===== src/rtl/tally_pkg.sv =====
// tally_pkg: mode/state types and the window verdict function shared by minority_tally.
package tally_pkg;
  typedef enum logic [1:0] {MINORITY, MAJORITY, THRESHOLD, TIE} tally_mode_t;
  typedef enum logic {ACCUM, DONE} tally_state_t;
  function automatic logic verdict(input logic [31:0] sum, input logic [31:0] total,
                                   input tally_mode_t mode, input logic [31:0] thr);
    logic [31:0] s2;
    s2 = {sum[30:0], 1'b0};
    return (mode == MINORITY) ? (s2 < total) :
           (mode == MAJORITY) ? (s2 > total) :
           (mode == THRESHOLD) ? (sum >= thr) : (s2 == total);
  endfunction
endpackage


===== src/rtl/popcount.sv =====
// popcount: combinational count of ones in an N_IN-bit vector.
module popcount #(
  parameter int N_IN = 5,
  parameter int CW = $clog2(N_IN + 1)
) (
  input  logic [N_IN-1:0] i_bits,
  output logic [CW-1:0]   o_count
);
  always_comb begin
    o_count = '0;
    for (int i = 0; i < N_IN; i++) o_count = o_count + CW'(i_bits[i]);
  end
endmodule


===== src/rtl/minority_tally.sv =====
// minority_tally: windowed vote tally with registered verdict on a valid/ready output.
// Optional unanimous output enabled by MINORITY_TALLY_UNANIMOUS_EN.
module minority_tally import tally_pkg::*; #(
  parameter int N_IN = 5,
  parameter int WINDOW = 4,
  parameter int SUM_W = $clog2(N_IN * WINDOW + 1)
) (
  input  logic             clock,
  input  logic             reset,
  input  logic             clear,
  input  logic             in_valid,
  output logic             in_ready,
  input  logic [N_IN-1:0]  votes,
  input  logic [1:0]       mode,
  input  logic [SUM_W-1:0] threshold,
  output logic             out_valid,
  input  logic             out_ready,
  output logic             result,
  output logic [SUM_W-1:0] count
`ifdef MINORITY_TALLY_UNANIMOUS_EN
  , output logic           unanimous
`endif
);
  localparam int PC_W = $clog2(N_IN + 1);
  localparam int IDX_W = (WINDOW > 1) ? $clog2(WINDOW) : 1;
  localparam int TOTAL = N_IN * WINDOW;
  tally_state_t     r_state;
  tally_mode_t      r_mode;
  logic [SUM_W-1:0] r_sum, r_thr, r_count;
  logic [IDX_W-1:0] r_idx;
  logic             r_out_valid, r_result;
  logic [PC_W-1:0]  w_pc;
  logic [SUM_W-1:0] w_sum_n, w_thr;
  tally_mode_t      w_mode;
  logic             w_verdict, w_last;
  popcount #(.N_IN(N_IN)) u_pc (.i_bits(votes), .o_count(w_pc));
  // mode and threshold come from the port only on the first sample of a window
  assign w_mode    = (r_idx == '0) ? tally_mode_t'(mode) : r_mode;
  assign w_thr     = (r_idx == '0) ? threshold : r_thr;
  assign w_sum_n   = r_sum + SUM_W'(w_pc);
  assign w_last    = (r_idx == IDX_W'(WINDOW - 1));
  assign w_verdict = verdict(32'(w_sum_n), 32'(TOTAL), w_mode, 32'(w_thr));
  assign in_ready  = (r_state == ACCUM);
  assign out_valid = r_out_valid;
  assign result    = r_result;
  assign count     = r_count;
`ifdef MINORITY_TALLY_UNANIMOUS_EN
  logic r_unan;
  assign unanimous = r_unan;
  always_ff @(posedge clock or posedge reset)
    if (reset) r_unan <= 1'b0;
    else if (!clear && r_state == ACCUM && in_valid && w_last)
      r_unan <= (w_sum_n == '0) || (w_sum_n == SUM_W'(TOTAL));
`endif
  always_ff @(posedge clock or posedge reset) begin
    if (reset) begin
      r_state     <= ACCUM;
      r_mode      <= MINORITY;
      r_sum       <= '0;
      r_thr       <= '0;
      r_idx       <= '0;
      r_out_valid <= 1'b0;
      r_result    <= 1'b0;
      r_count     <= '0;
    end else if (clear) begin
      r_state     <= ACCUM;
      r_sum       <= '0;
      r_idx       <= '0;
      r_out_valid <= 1'b0;
    end else if (r_state == ACCUM) begin
      if (in_valid) begin
        r_sum  <= w_sum_n;
        r_mode <= w_mode;
        r_thr  <= w_thr;
        r_idx  <= w_last ? '0 : r_idx + 1'b1;
        if (w_last) begin
          r_state     <= DONE;
          r_out_valid <= 1'b1;
          r_count     <= w_sum_n;
          r_result    <= w_verdict;
        end
      end
    end else if (out_ready) begin
      r_state     <= ACCUM;
      r_sum       <= '0;
      r_out_valid <= 1'b0;
    end
  end
endmodule


===== config.mk =====
export PLATFORM = ihp-sg13g2
export DESIGN_NAME = minority_tally
export DESIGN_NICKNAME = d
export VERILOG_FILES = /design/src/rtl/tally_pkg.sv /design/src/rtl/popcount.sv /design/src/rtl/minority_tally.sv
export SDC_FILE = /design/constraint.sdc
export NUM_CORES = 1
export LEC_CHECK = 0
export BUFFER_PORTS_ARGS = -buffer_cell sg13g2_buf_2
export CORE_MARGIN = 22
export CORE_UTILIZATION = 40
export DETAILED_ROUTE_END_ITERATION = 8
export GPL_ROUTABILITY_DRIVEN = 0
export HOLD_SLACK_MARGIN = 0.08
export SYNTH_ARGS = -nofsm -noshare
export SYNTH_HDL_FRONTEND = slang
export SYNTH_HIERARCHICAL = 1
export SYNTH_SLANG_ARGS = --single-unit

===== constraint.sdc =====
create_clock -name clock -period 1.65 [get_ports clock]
set_input_delay 0.165 -clock clock [delete_from_list [all_inputs] [get_ports clock]]
set_output_delay 0.165 -clock clock [all_outputs]
set_load 0.05 [all_outputs]

; ---- Word-level counts from Yosys, hierarchy flattened
; Index checks and enable logic that the tools add are counted.
[op_classes]
multipliers = 0
order_cmp = 3
n_eq_ne = 6
shifts = 0
div_mod_pow = 0
n_bitwise = 2
add_sub_neg = 6
n_mux = 23
n_reduce_logical = 10
[op_table]
columns = op, n
row1 = 5-bit 2-to-1 mux, 5
row2 = 1-bit 2-to-1 mux, 13
row3 = 2-bit 2-to-1 mux, 5
row4 = 3-bit by 1-bit adder with 3-bit output, 3
row5 = "6-bit by 5-bit > comparator with 1-bit output, second input constant", 1
row6 = "6-bit by 5-bit less-than comparator with 1-bit output, second input constant", 1
row7 = 3-bit AND reduction, 2
row8 = 3-bit nonzero test, 2
row9 = 5-bit by 3-bit adder with 5-bit output, 1
row10 = "5-bit by 4-bit equality test with 1-bit output, second input constant", 1
row11 = 5-bit >= comparator, 1
row12 = "2-bit equality test, second input constant", 2
row13 = 2-bit zero test, 2
row14 = 2-bit AND reduction, 2
row15 = 4-bit AND reduction, 1
row16 = "3-bit != test, second input constant", 1
row17 = 1-bit by 1-bit adder with 2-bit output, 1
row18 = "2-bit by 1-bit adder with 2-bit output, second input constant", 1
row19 = "2-bit by 1-bit equality test with 1-bit output, second input constant", 1
row20 = "2-bit != test, second input constant", 1
row21 = 1-bit NOT, 2
row22 = 2-bit nonzero test, 1
[word_totals]
latchBits = 0
regBits = 22
rom_bits = 0
output_inout_bits = 8
mem_bits_rw = 0
mem_count = 0

; ---- Depth between registers and ports, before layout
; Gate-level depths: netlist of the first run.
[depth]
depth_word = 9
depth_mapped = 10
mapped_depth_nobuf = 10

; ---- Cells and area by module
; The synthesis of the first run kept the hierarchy.
[modules_own_cells]
columns = module, seq_area_each_um2, area_each_um2, instances, cells_each
row1 = minority_tally, 1077.8, 2541.9, 1, 154
row2 = popcount, 0.0, 186.9, 1, 15

; ---- Least setup slack after synthesis of the first run
; Ideal clock, no wire load.
[synth_path]
path_type = in2reg
from = in votes[1]
to = reg r_result (netlist: result)
cell_stages = 10
setup_ns = 0.119
n_path_buf = 0
arrival_time_ns = 1.603
slack_ns = -0.072
cell_sequence = xnor2_1 > xnor2_1 > xnor2_1 > nand3_1 > a221oi_1 > xnor2_1 > or4_1 > and4_1 > a221oi_1 > a21o_1
[synth_between]
elab_chain_cells = 9
[synth_rtl]
columns = element, line_no
row1 = from (decl), minority_tally.sv:13  ; input logic [N_IN-1:0] votes,
row2 = 1-bit by 1-bit adder with 2-bit output (*), popcount.sv:11  ; for (int i = 0; i < N_IN; i++) o_count = o_count + CW'(i_bits[i]);
row3 = 3-bit by 1-bit adder with 3-bit output (*) (3 in series), popcount.sv:11
row4 = net w_pc[0], minority_tally.sv:32  ; logic [PC_W-1:0] w_pc;
row5 = 5-bit by 3-bit adder with 5-bit output (*), minority_tally.sv:40  ; assign w_sum_n = r_sum + SUM_W'(w_pc);
row6 = 5-bit >= comparator or 5-bit by 4-bit equality test with 1-bit output (tied branches), tally_pkg.sv:11  ; (mode == THRESHOLD) ? (sum >= thr) : (s2 == total);
row7 = 1-bit 2-to-1 mux, tally_pkg.sv:11
row8 = 1-bit 2-to-1 mux, tally_pkg.sv:10  ; (mode == MAJORITY) ? (s2 > total) :
row9 = 1-bit 2-to-1 mux (*), tally_pkg.sv:9  ; return (mode == MINORITY) ? (s2 < total) :
row10 = to (signal assigned), minority_tally.sv:80  ; r_result <= w_verdict;
row11 = to (decl), minority_tally.sv:31  ; logic r_out_valid, r_result;
; Mark *: on every way through the listed nets, which the timed path passes. The rest lies on a longest branch.
; A chain may end at the register's enable or synchronous reset.

; ---- Worst setup path after layout of the first run
; Ends and elaborated chain as after synthesis.

==> results of run 1 <==
==> final timing paths <==
kind | start | endpoint | slack (ns) | cells after the start
max | votes[1] | result$_DFFE_PP0P_ | 0.07 | 13
min | clear | r_idx[1]$_DFFE_PP0P_ | 0.11 | 2
max reg2reg | r_sum[0]$_DFFE_PP0P_ | result$_DFFE_PP0P_ | 0.21 | 7
min reg2reg | count[4]$_DFFE_PP0P_ | count[4]$_DFFE_PP0P_ | 0.31 | 2
max in group asynchronous | reset | r_sum[4]$_DFFE_PP0P_ | 1.00 | 3
min in group asynchronous | reset | r_mode[0]$_DFFE_PP0P_ | 0.35 | 2
==> synth_stat cells <==
library cell / n / share of area (%)
and4_1: 2 / 1.1
a21oi_1: 14 / 4.7
a21o_2: 1 / 0.53
buf_8: 1 / 0.86
nand3b_1: 5 / 2.3
and3_1: 3 / 1.4
xor2_1: 7 / 3.7
nor2b_1: 3 / 1.0
and2_1: 3 / 1.0
xnor2_1: 11 / 5.9
a22oi_1: 3 / 1.2
or3_2: 1 / 0.53
o21ai_1: 11 / 3.7
or2_1: 3 / 1.0
a221oi_1: 4 / 2.1
mux2_2: 2 / 1.5
or2_2: 1 / 0.40
nand2_1: 12 / 3.2
mux2_1: 15 / 10
buf_4: 1 / 0.53
dfrbpq_1: 22 / 39
or4_1: 1 / 0.53
nor3_1: 3 / 1.0
or3_1: 2 / 0.93
a21o_1: 6 / 2.8
nor2_1: 14 / 3.7
inv_1: 6 / 1.2
nand4_1: 2 / 0.80
nand2b_1: 3 / 1.0
buf_1: 4 / 1.1
nand3_1: 3 / 1.0
==> cell type report <==
type	instances	area (µm²)	area share, %
sequential	22	1080	33.2
inverter	6	32.7	1.01
multi-input combinational	135	1560	48.0
clock buffer	5	72.6	2.24
clock inverter	2	10.9	0.336
timing repair buffer	61	492	15.2
==> sequential cells by signal, summed over array words and instances (netlist names) <==
signal and cells:
r_sum 5, result 1, out_valid 1, r_state 1, count 5, r_mode 2
r_idx 2, r_thr 5
==> routing by layer <==
| metal | part of all wire (%) | vias up | GRT usage (%) |
|---|---|---|---|
| Metal5 | 0 | - | 0 |
| Metal4 | 2.8 | 0 | 0 |
| Metal3 | 43 | 34 | 7.27 |
| Metal2 | 54 | 625 | 11.2 |
| Metal1 | - | 739 | - |
==> cells in the final DEF (no fill, tap or decap), types with 2 or more instances in the layout <==
cell,n
buf_1,34
buf_2,27
dfrbpq_1,22
mux2_1,15
nor2_1,14
a21oi_1,14
nand2_1,11
o21ai_1,11
xnor2_1,11
inv_1,8
xor2_1,7
a21o_1,6
nand3b_1,5
buf_4,5
a221oi_1,4
nand2b_1,3
and3_1,3
nand3_1,3
and2_1,3
nor2b_1,3
a22oi_1,3
nor3_1,3
or2_1,3
mux2_2,2
or3_1,2
nand4_1,2
==> worst max-delay path, stage by stage <==
cell and delay (ns):
buf_2 0.06, buf_1 0.09, a21o_2 0.12, a21o_1 0.11, and4_2 0.21, a21oi_1 0.06
a221oi_1 0.17, buf_2 0.14, xor2_1 0.10, or3_1 0.08, nand3_1 0.08, a221oi_1 0.16
a21o_1 0.10
==> power by group <==
part,internal (W),switching (W),total [W]
logic,0.000233,0.000277,0.000511
clock network,0.000115,0.000114,0.000229
registers,0.000853,0.0000499,0.000903
total,0.00120,0.000441,0.00164
==> kinds of logic after synthesis <==
group / Yosys count / synth area share [%]
AO/OA/AOI/OAI: 39 / 15.0
XOR/XNOR: 18 / 9.57
buffers and inverters: 12 / 3.66
flip-flops: 22 / 39.5
multiplexers: 17 / 11.4
AND/OR/NAND/NOR: 61 / 20.9
==> what timing repair did <==
action / CTS / global route
setup buffers: 0 / 6
gates resized for setup: 0 / 3
endpoints found under the setup margin: 0 / 1
==> through the flow <==
step	utilization [%]	hold slack, ns	TNS, ns	power (W)	setup WS (ns)
after global routing	49.8	0.0926	-0.0196	0.00173	-0.0196
after floorplan	-	0.294	-0.0488	0.00124	-0.0488
after detailed placement	47.7	0.299	-0.139	0.00140	-0.139
after global placement	47.7	0.295	-0.0806	0.00138	-0.0806
final	49.8	0.112	0	0.00164	0.0686
after CTS	49.0	0.103	0	0.00163	0.0646
==> flow_metrics.tcl, run 1 <==
set metrics [dict create \
    clock_skew_ns 0.00295 \
    syn_to_final_growth_pct 18.8 \
    yosys_warnings 4 \
    path_class "primary input to flop" \
    setup_viol 0 \
    cts_root_buffer "buf_4" \
    status "finished, final reports clean" \
    port_buffers 24 \
    antenna_left 0 \
    via_per_inst 6.05 \
    dpl.hpwl_um 4070 \
    cp.arrival_ns 1.66 \
    hold_path.class "primary input to flop" \
    dp_cells 218 \
    drc 0 \
    fmax_mhz 632 \
    wl_metal2_um 2750 \
    die_h_um 127 \
    die_x_um 127 \
    yosysSeqAreaShare_pct 39.5 \
    min_period_ns 1.58 \
    cp_data_required_time_ns 1.73 \
    dr_wl_metal3_um 2220 \
    yosys_register_bits 22 \
    dpl_cell_area_um2 3110 \
    ctsHoldBuffers 0 \
    grt_pass1_vias 1365 \
    grt_max_degree 9 \
    start_util_pct 41.9 \
    drv_cap 0 \
    worstPathMaxFanout 4 \
    track_usage_pct 4.49 \
    netlist_area_um2 2730 \
    layout-drive-gt1-share_pct 16.9 \
    grt_pass1_wl_um 8100 \
    synth_fp_nets 186 \
    tightest_slew_ns 0.243 \
    p_leak_nw 217 \
    antenna_found_initial 0 \
    cts_tree "done" \
    relSlewSlack_pct 90.3 \
    vias 1398 \
    grt_overflow 0 \
    fin_nets 248 \
    coreArea_um2 6520 \
    drv_slew 0 \
    path_clk_slew_ns 0.04 \
    htree_levels 2 \
    pin_count 25 \
    first_pass_iters 4 \
    drt_wl_total_um 5110 \
    period_share_pct 95.8 \
    drv_fanout 0 \
    fillers 398 \
    diodes 0 \
    finalNonFillerCells 231 \
    critPathLaunchType "primary input" \
    hold_viol 0 \
    first_iter_violations 88 \
    cts_buffers 5 \
    clock_path_buffers 2 \
    cts.sinks 22 \
    rows 21 \
    wl_per_cell_um 22.1 \
    synthCells 169 \
    crit_path_end_kind "flop" \
    dr_wl_metal4_um 141 \
    syn_area_per_cell_um2 16.1 \
    power.density_nw_per_um2 507 \
    synth_cell_types 31 \
    design_area_um2 3240 \
    vdd_drop_max_uv 4220 \
    clk_latency_ns 0.19 \
    dieArea_um2 16000 \
    nWellTaps 0 \
]
(Power assumes the default switching activity.)
==> run 2, diff against run 1 <==
--- a/config.mk
+++ b/config.mk
@@ -7,10 +7,11 @@
 export LEC_CHECK = 0
 export BUFFER_PORTS_ARGS = -buffer_cell sg13g2_buf_2
 export CORE_MARGIN = 22
-export CORE_UTILIZATION = 40
+export CORE_UTILIZATION = 50
 export DETAILED_ROUTE_END_ITERATION = 8
 export GPL_ROUTABILITY_DRIVEN = 0
 export HOLD_SLACK_MARGIN = 0.08
+export PLACE_DENSITY = 0.75
 export SYNTH_ARGS = -nofsm -noshare
 export SYNTH_HDL_FRONTEND = slang
 export SYNTH_HIERARCHICAL = 1
==> flow_metrics.tcl, run 2 (synthesis gave the netlist of run 1 again) <==
set metrics [dict create \
    tightest_slew_ns 0.234 \
    drt_wl_total_um 5430 \
    layout-drive-gt1-share_pct 16.2 \
    critPathLaunchType "primary input" \
    power_w 0.00165 \
    hold_path.class "primary input to flop" \
    setup_viol 0 \
    rsz0062_at_grt "true" \
    cts_tree "done" \
    track_usage_pct 5.54 \
    period_share_pct 99.6 \
    fmax_mhz 609 \
    syn_to_final_growth_pct 22.8 \
    slowest_stage "nand3_1" \
    drv_slew 0 \
    final_core_util_pct 63.5 \
    min_period_ns 1.64 \
    die_h_um 118 \
    p_leak_nw 140 \
    relSlewSlack_pct 90.7 \
    vdd_drop_max_uv 3610 \
    cts_root_buffer "buf_4" \
    grt_overflow 0 \
    diodes 0 \
    start_util_pct 51.7 \
    antenna_left 0 \
    cts_buffers 5 \
    grt_pass1_wl_um 8620 \
    worstPathMaxFanout 5 \
    cp.arrival_ns 1.72 \
    power.density_nw_per_um2 493 \
    tns_ns 0 \
    clock_skew_ns 0.00441 \
    final_cell_mix "38 x buf_1, 23 x buf_2, 22 x dfrbpq_1" \
    port_buffers 24 \
    path_clk_slew_ns 0.04 \
    layout_commonest_cell "buf_1" \
    via_per_inst 6.36 \
    holdWs_ns 0.0967 \
    first_pass_iters 4 \
    dpl.hpwl_um 4230 \
    path_class "primary input to flop" \
    fin_nets 252 \
    grt_max_degree 9 \
    status "finished, final reports clean" \
    cp_data_required_time_ns 1.73 \
    crit_path_frequent_cell "xnor2_1" \
    pin_count 25 \
    vias 1495 \
    hold_viol 0 \
    drc 0 \
    coreArea_um2 5270 \
    htree_levels 2 \
    drv_cap 0 \
    crit_path_max_incr_delay_ns 0.19 \
    cts.sinks 22 \
    die_x_um 118 \
    path_cells "buf_16 > xnor2_1 > xnor2_1 > xnor2_1 > nand3_1 > buf_1 > a221oi_1 > buf_2 > xor2_1 > or3_1 > nand3_1 > a221oi_1 > a21o_1" \
    drv_fanout 0 \
    clk_latency_ns 0.19 \
    first_iter_violations 109 \
    crit_path_end_kind "flop" \
    dieArea_um2 13900 \
    antenna_found_initial 0 \
    nWellTaps 0 \
    grt_pass1_vias 1447 \
    rows 19 \
    wl_per_cell_um 23.1 \
    clock_path_buffers 2 \
]
run 2: cell types whose count changed in the layout (fill, tap and decap cells not counted):
cell,delta
buf_1,+4
buf_16,+1
and4_2,-1
a21oi_2,+1
nand2_1,+1
nand2_2,-1
a21oi_1,-1
buf_2,-4
and4_1,+1
buf_8,+3
run 2: power by group:
| part | total, W | internal [W] | switching [W] |
|---|---|---|---|
| combinational | 0.000517 | 0.000239 | 0.000278 |
| clock | 0.000236 | 0.000115 | 0.000121 |
| sequential | 0.000899 | 0.000853 | 0.0000466 |
| total | 0.00165 | 0.00121 | 0.000446 |
run 2: per-layer routing:
| metal | up-vias | wire, µm | global-route usage, % |
|---|---|---|---|
| Metal2 | 684 | 2830 | 14.6 |
| Metal5 | - | 0 | 0 |
| Metal1 | 745 | - | - |
| Metal3 | 66 | 2320 | 8.19 |
| Metal4 | 0 | 277 | 0.276 |
run 2: through the flow:
step                std cells  area (µm²)  worst slack [ns]
floorplan                 169        2730           -0.0488
global placement          221        3130           -0.0599
detailed placement        221        3130            -0.136
CTS                       228        3210            0.0504
global route              235        3350           -0.0771
finish                    235        3350           0.00674
run 2: area by class of cell:
cell class,count,area [µm²]
Sequential cell,22,1080
Clock inverter,2,10.9
Inverter,6,32.7
Multi-Input combinational cell,135,1560
Fill cell,272,1920
Timing Repair Buffer,65,601
Clock buffer,5,72.6
run 2: path summary, 6_finish.rpt:
path	start	to	slack, ns	cells after the start
max in group asynchronous	reset	result$_DFFE_PP0P_	1.12	3
hold reg to reg	count[3]$_DFFE_PP0P_	count[3]$_DFFE_PP0P_	0.31	2
setup / recovery	votes[4]	result$_DFFE_PP0P_	0.007	13
setup reg to reg	r_sum[0]$_DFFE_PP0P_	result$_DFFE_PP0P_	0.17	9
min in group asynchronous	reset	r_idx[0]$_DFFE_PP0P_	0.24	2
hold / removal	clear	out_valid$_DFFE_PP0P_	0.1	2
run 2: worst max-delay path: cells and delay by family:
family	cells	cell delay, ns
buffers and inverters	3	0.30
and+or+nand+nor	3	0.37
AOI/OAI and AO/OA	3	0.40
xor gates and xnor gates	4	0.48
run 2: timing repair:
| item | in CTS | in global routing |
|---|---|---|
| hold buffers | 0 | 0 |
| resized for setup | 0 | 7 |
| setup buffers | 0 | 7 |
| endpoints found under the setup margin | 0 | 3 |
| endpoints found under the hold margin | 0 | 0 |
==> run 3, diff against run 2 <==
--- a/config.mk
+++ b/config.mk
@@ -11,7 +11,7 @@
 export DETAILED_ROUTE_END_ITERATION = 8
 export GPL_ROUTABILITY_DRIVEN = 0
 export HOLD_SLACK_MARGIN = 0.08
-export PLACE_DENSITY = 0.75
+export PLACE_DENSITY = 0.72
 export SYNTH_ARGS = -nofsm -noshare
 export SYNTH_HDL_FRONTEND = slang
 export SYNTH_HIERARCHICAL = 1
==> flow_metrics.tcl, run 3 (synthesis gave the netlist of run 1 again) <==
set metrics [dict create \
    status "finished, final reports clean" \
    design_area_um2 3360 \
    first_pass_iters 4 \
    track_usage_pct 5.54 \
    p_leak_nw 139 \
    hold_path.class "primary input to flop" \
    die_h_um 118 \
    power.density_nw_per_um2 494 \
    grt_pass1_vias 1452 \
    final_core_util_pct 63.7 \
    cts_root_buffer "buf_4" \
    worstRegToRegCells 7 \
    cp_data_required_time_ns 1.73 \
    pin_count 25 \
    tns_ns 0 \
    finalNonFillerCells 231 \
    startpoint "votes[0]" \
    reg2reg_from "r_sum[0]$_DFFE_PP0P_" \
    port_buffers 24 \
    fin_nets 248 \
    drt_wl_total_um 5450 \
    dp_cells 220 \
    regArea_um2 1080 \
    clock_skew_ns 0.00479 \
    critPathLaunchType "primary input" \
    layout_commonest_cell "buf_1" \
    vias 1448 \
    start_util_pct 51.7 \
    die_x_um 118 \
    hold_viol 0 \
    first_iter_violations 83 \
    nWellTaps 0 \
    dpl.hpwl_um 4290 \
    dpl_cell_area_um2 3120 \
    cts.sinks 22 \
    worstPathMaxFanout 4 \
    ctsHoldBuffers 0 \
    multi_input_area_um2 1550 \
    setup_viol 0 \
    grt_overflow 0 \
    grt_pass1_wl_um 8700 \
    syn_to_final_growth_pct 23.2 \
    cp.arrival_ns 1.65 \
    tightest_slew_ns 0.233 \
    wl_per_cell_um 23.6 \
    antenna_left 0 \
    drv_cap 0 \
    drv_fanout 0 \
    dieArea_um2 13900 \
    grt_max_degree 9 \
    cts_buffers 5 \
    power_w 0.00166 \
    path_clk_slew_ns 0.04 \
    min_period_ns 1.58 \
    antenna_found_initial 0 \
    min_path_cells 2 \
    rows 19 \
    fmax_mhz 634 \
    clk_latency_ns 0.19 \
    drv_slew 0 \
    fillers 278 \
    diodes 0 \
    layout-drive-gt1-share_pct 16.5 \
    relSlewSlack_pct 90.7 \
    hp-start "clear" \
    crit_path_end_kind "flop" \
    coreArea_um2 5270 \
    final_cell_mix "33 x buf_1, 24 x buf_2, 22 x dfrbpq_1" \
    rsz0062_at_grt "true" \
    htree_levels 2 \
    drc 0 \
    period_share_pct 95.5 \
    via_per_inst 6.27 \
    clock_path_buffers 2 \
    cts_tree "done" \
    vdd_drop_max_uv 6820 \
    path_class "primary input to flop" \
]
[run 3: cell count changes in the layout (fill, tap and decap cells not counted), sizes merged]
| cell | previous run | this run |
|---|---|---|
| buf | 70 | 66 |
[run 3: area by class of cell]
| cell class | instances | share of cell area (%) |
|---|---|---|
| clock inverter | 2 | 0.324 |
| sequential | 22 | 32.1 |
| clock buffer | 5 | 2.16 |
| multi-input combinational | 135 | 46.1 |
| inverter | 6 | 0.971 |
| timing repair buffer | 61 | 18.3 |
[run 3: metal layers]
| metal | global-route usage (%) | share of wire, % | up-vias | routed length [µm] |
|---|---|---|---|---|
| Metal5 | 0 | 0 | - | 0 |
| Metal2 | 14.8 | 56 | 661 | 3030 |
| Metal3 | 8.08 | 41 | 47 | 2210 |
| Metal1 | - | - | 740 | - |
| Metal4 | 0.172 | 3.9 | 0 | 212 |
[run 3: power breakdown]
group	internal, W	switching, W
Sequential	0.000852	0.0000463
Combinational	0.000239	0.000287
Clock	0.000115	0.000121
[run 3: per-stage QoR]
stage | setup WS, ns | hold WS (ns)
5_1_grt | -0.0699 | 0.122
3_3_place_gp | -0.0502 | 0.294
4_1_cts | 0.0906 | 0.124
6_report | 0.0735 | 0.126
3_5_place_dp | -0.109 | 0.295
2_1_floorplan | -0.0488 | 0.294
[run 3: repair_timing]
action,4_1_cts,5_1_grt
endpoints found under the setup margin,0,2
resized for setup,0,9
setup buffers,0,4
[run 3: path summary, 6_finish.rpt]
path,to,slack [ns]
worst min register to register,count[0]$_DFFE_PP0P_,0.31
worst max register to register,result$_DFFE_PP0P_,0.22
max in group asynchronous,r_sum[2]$_DFFE_PP0P_,0.96
worst max-delay path,result$_DFFE_PP0P_,0.07
min in group asynchronous,r_mode[1]$_DFFE_PP0P_,0.29
worst min-delay path,out_valid$_DFFE_PP0P_,0.13
[run 3: worst max-delay path, stage by stage]
cell and delay [ns]:
buf_16 0.06, xnor2_1 0.11, xnor2_1 0.12, xnor2_1 0.15, nand3_1 0.19, a221oi_1 0.24
xnor2_1 0.15, or4_1 0.18, and4_1 0.09, a221oi_1 0.10, a21o_1 0.10
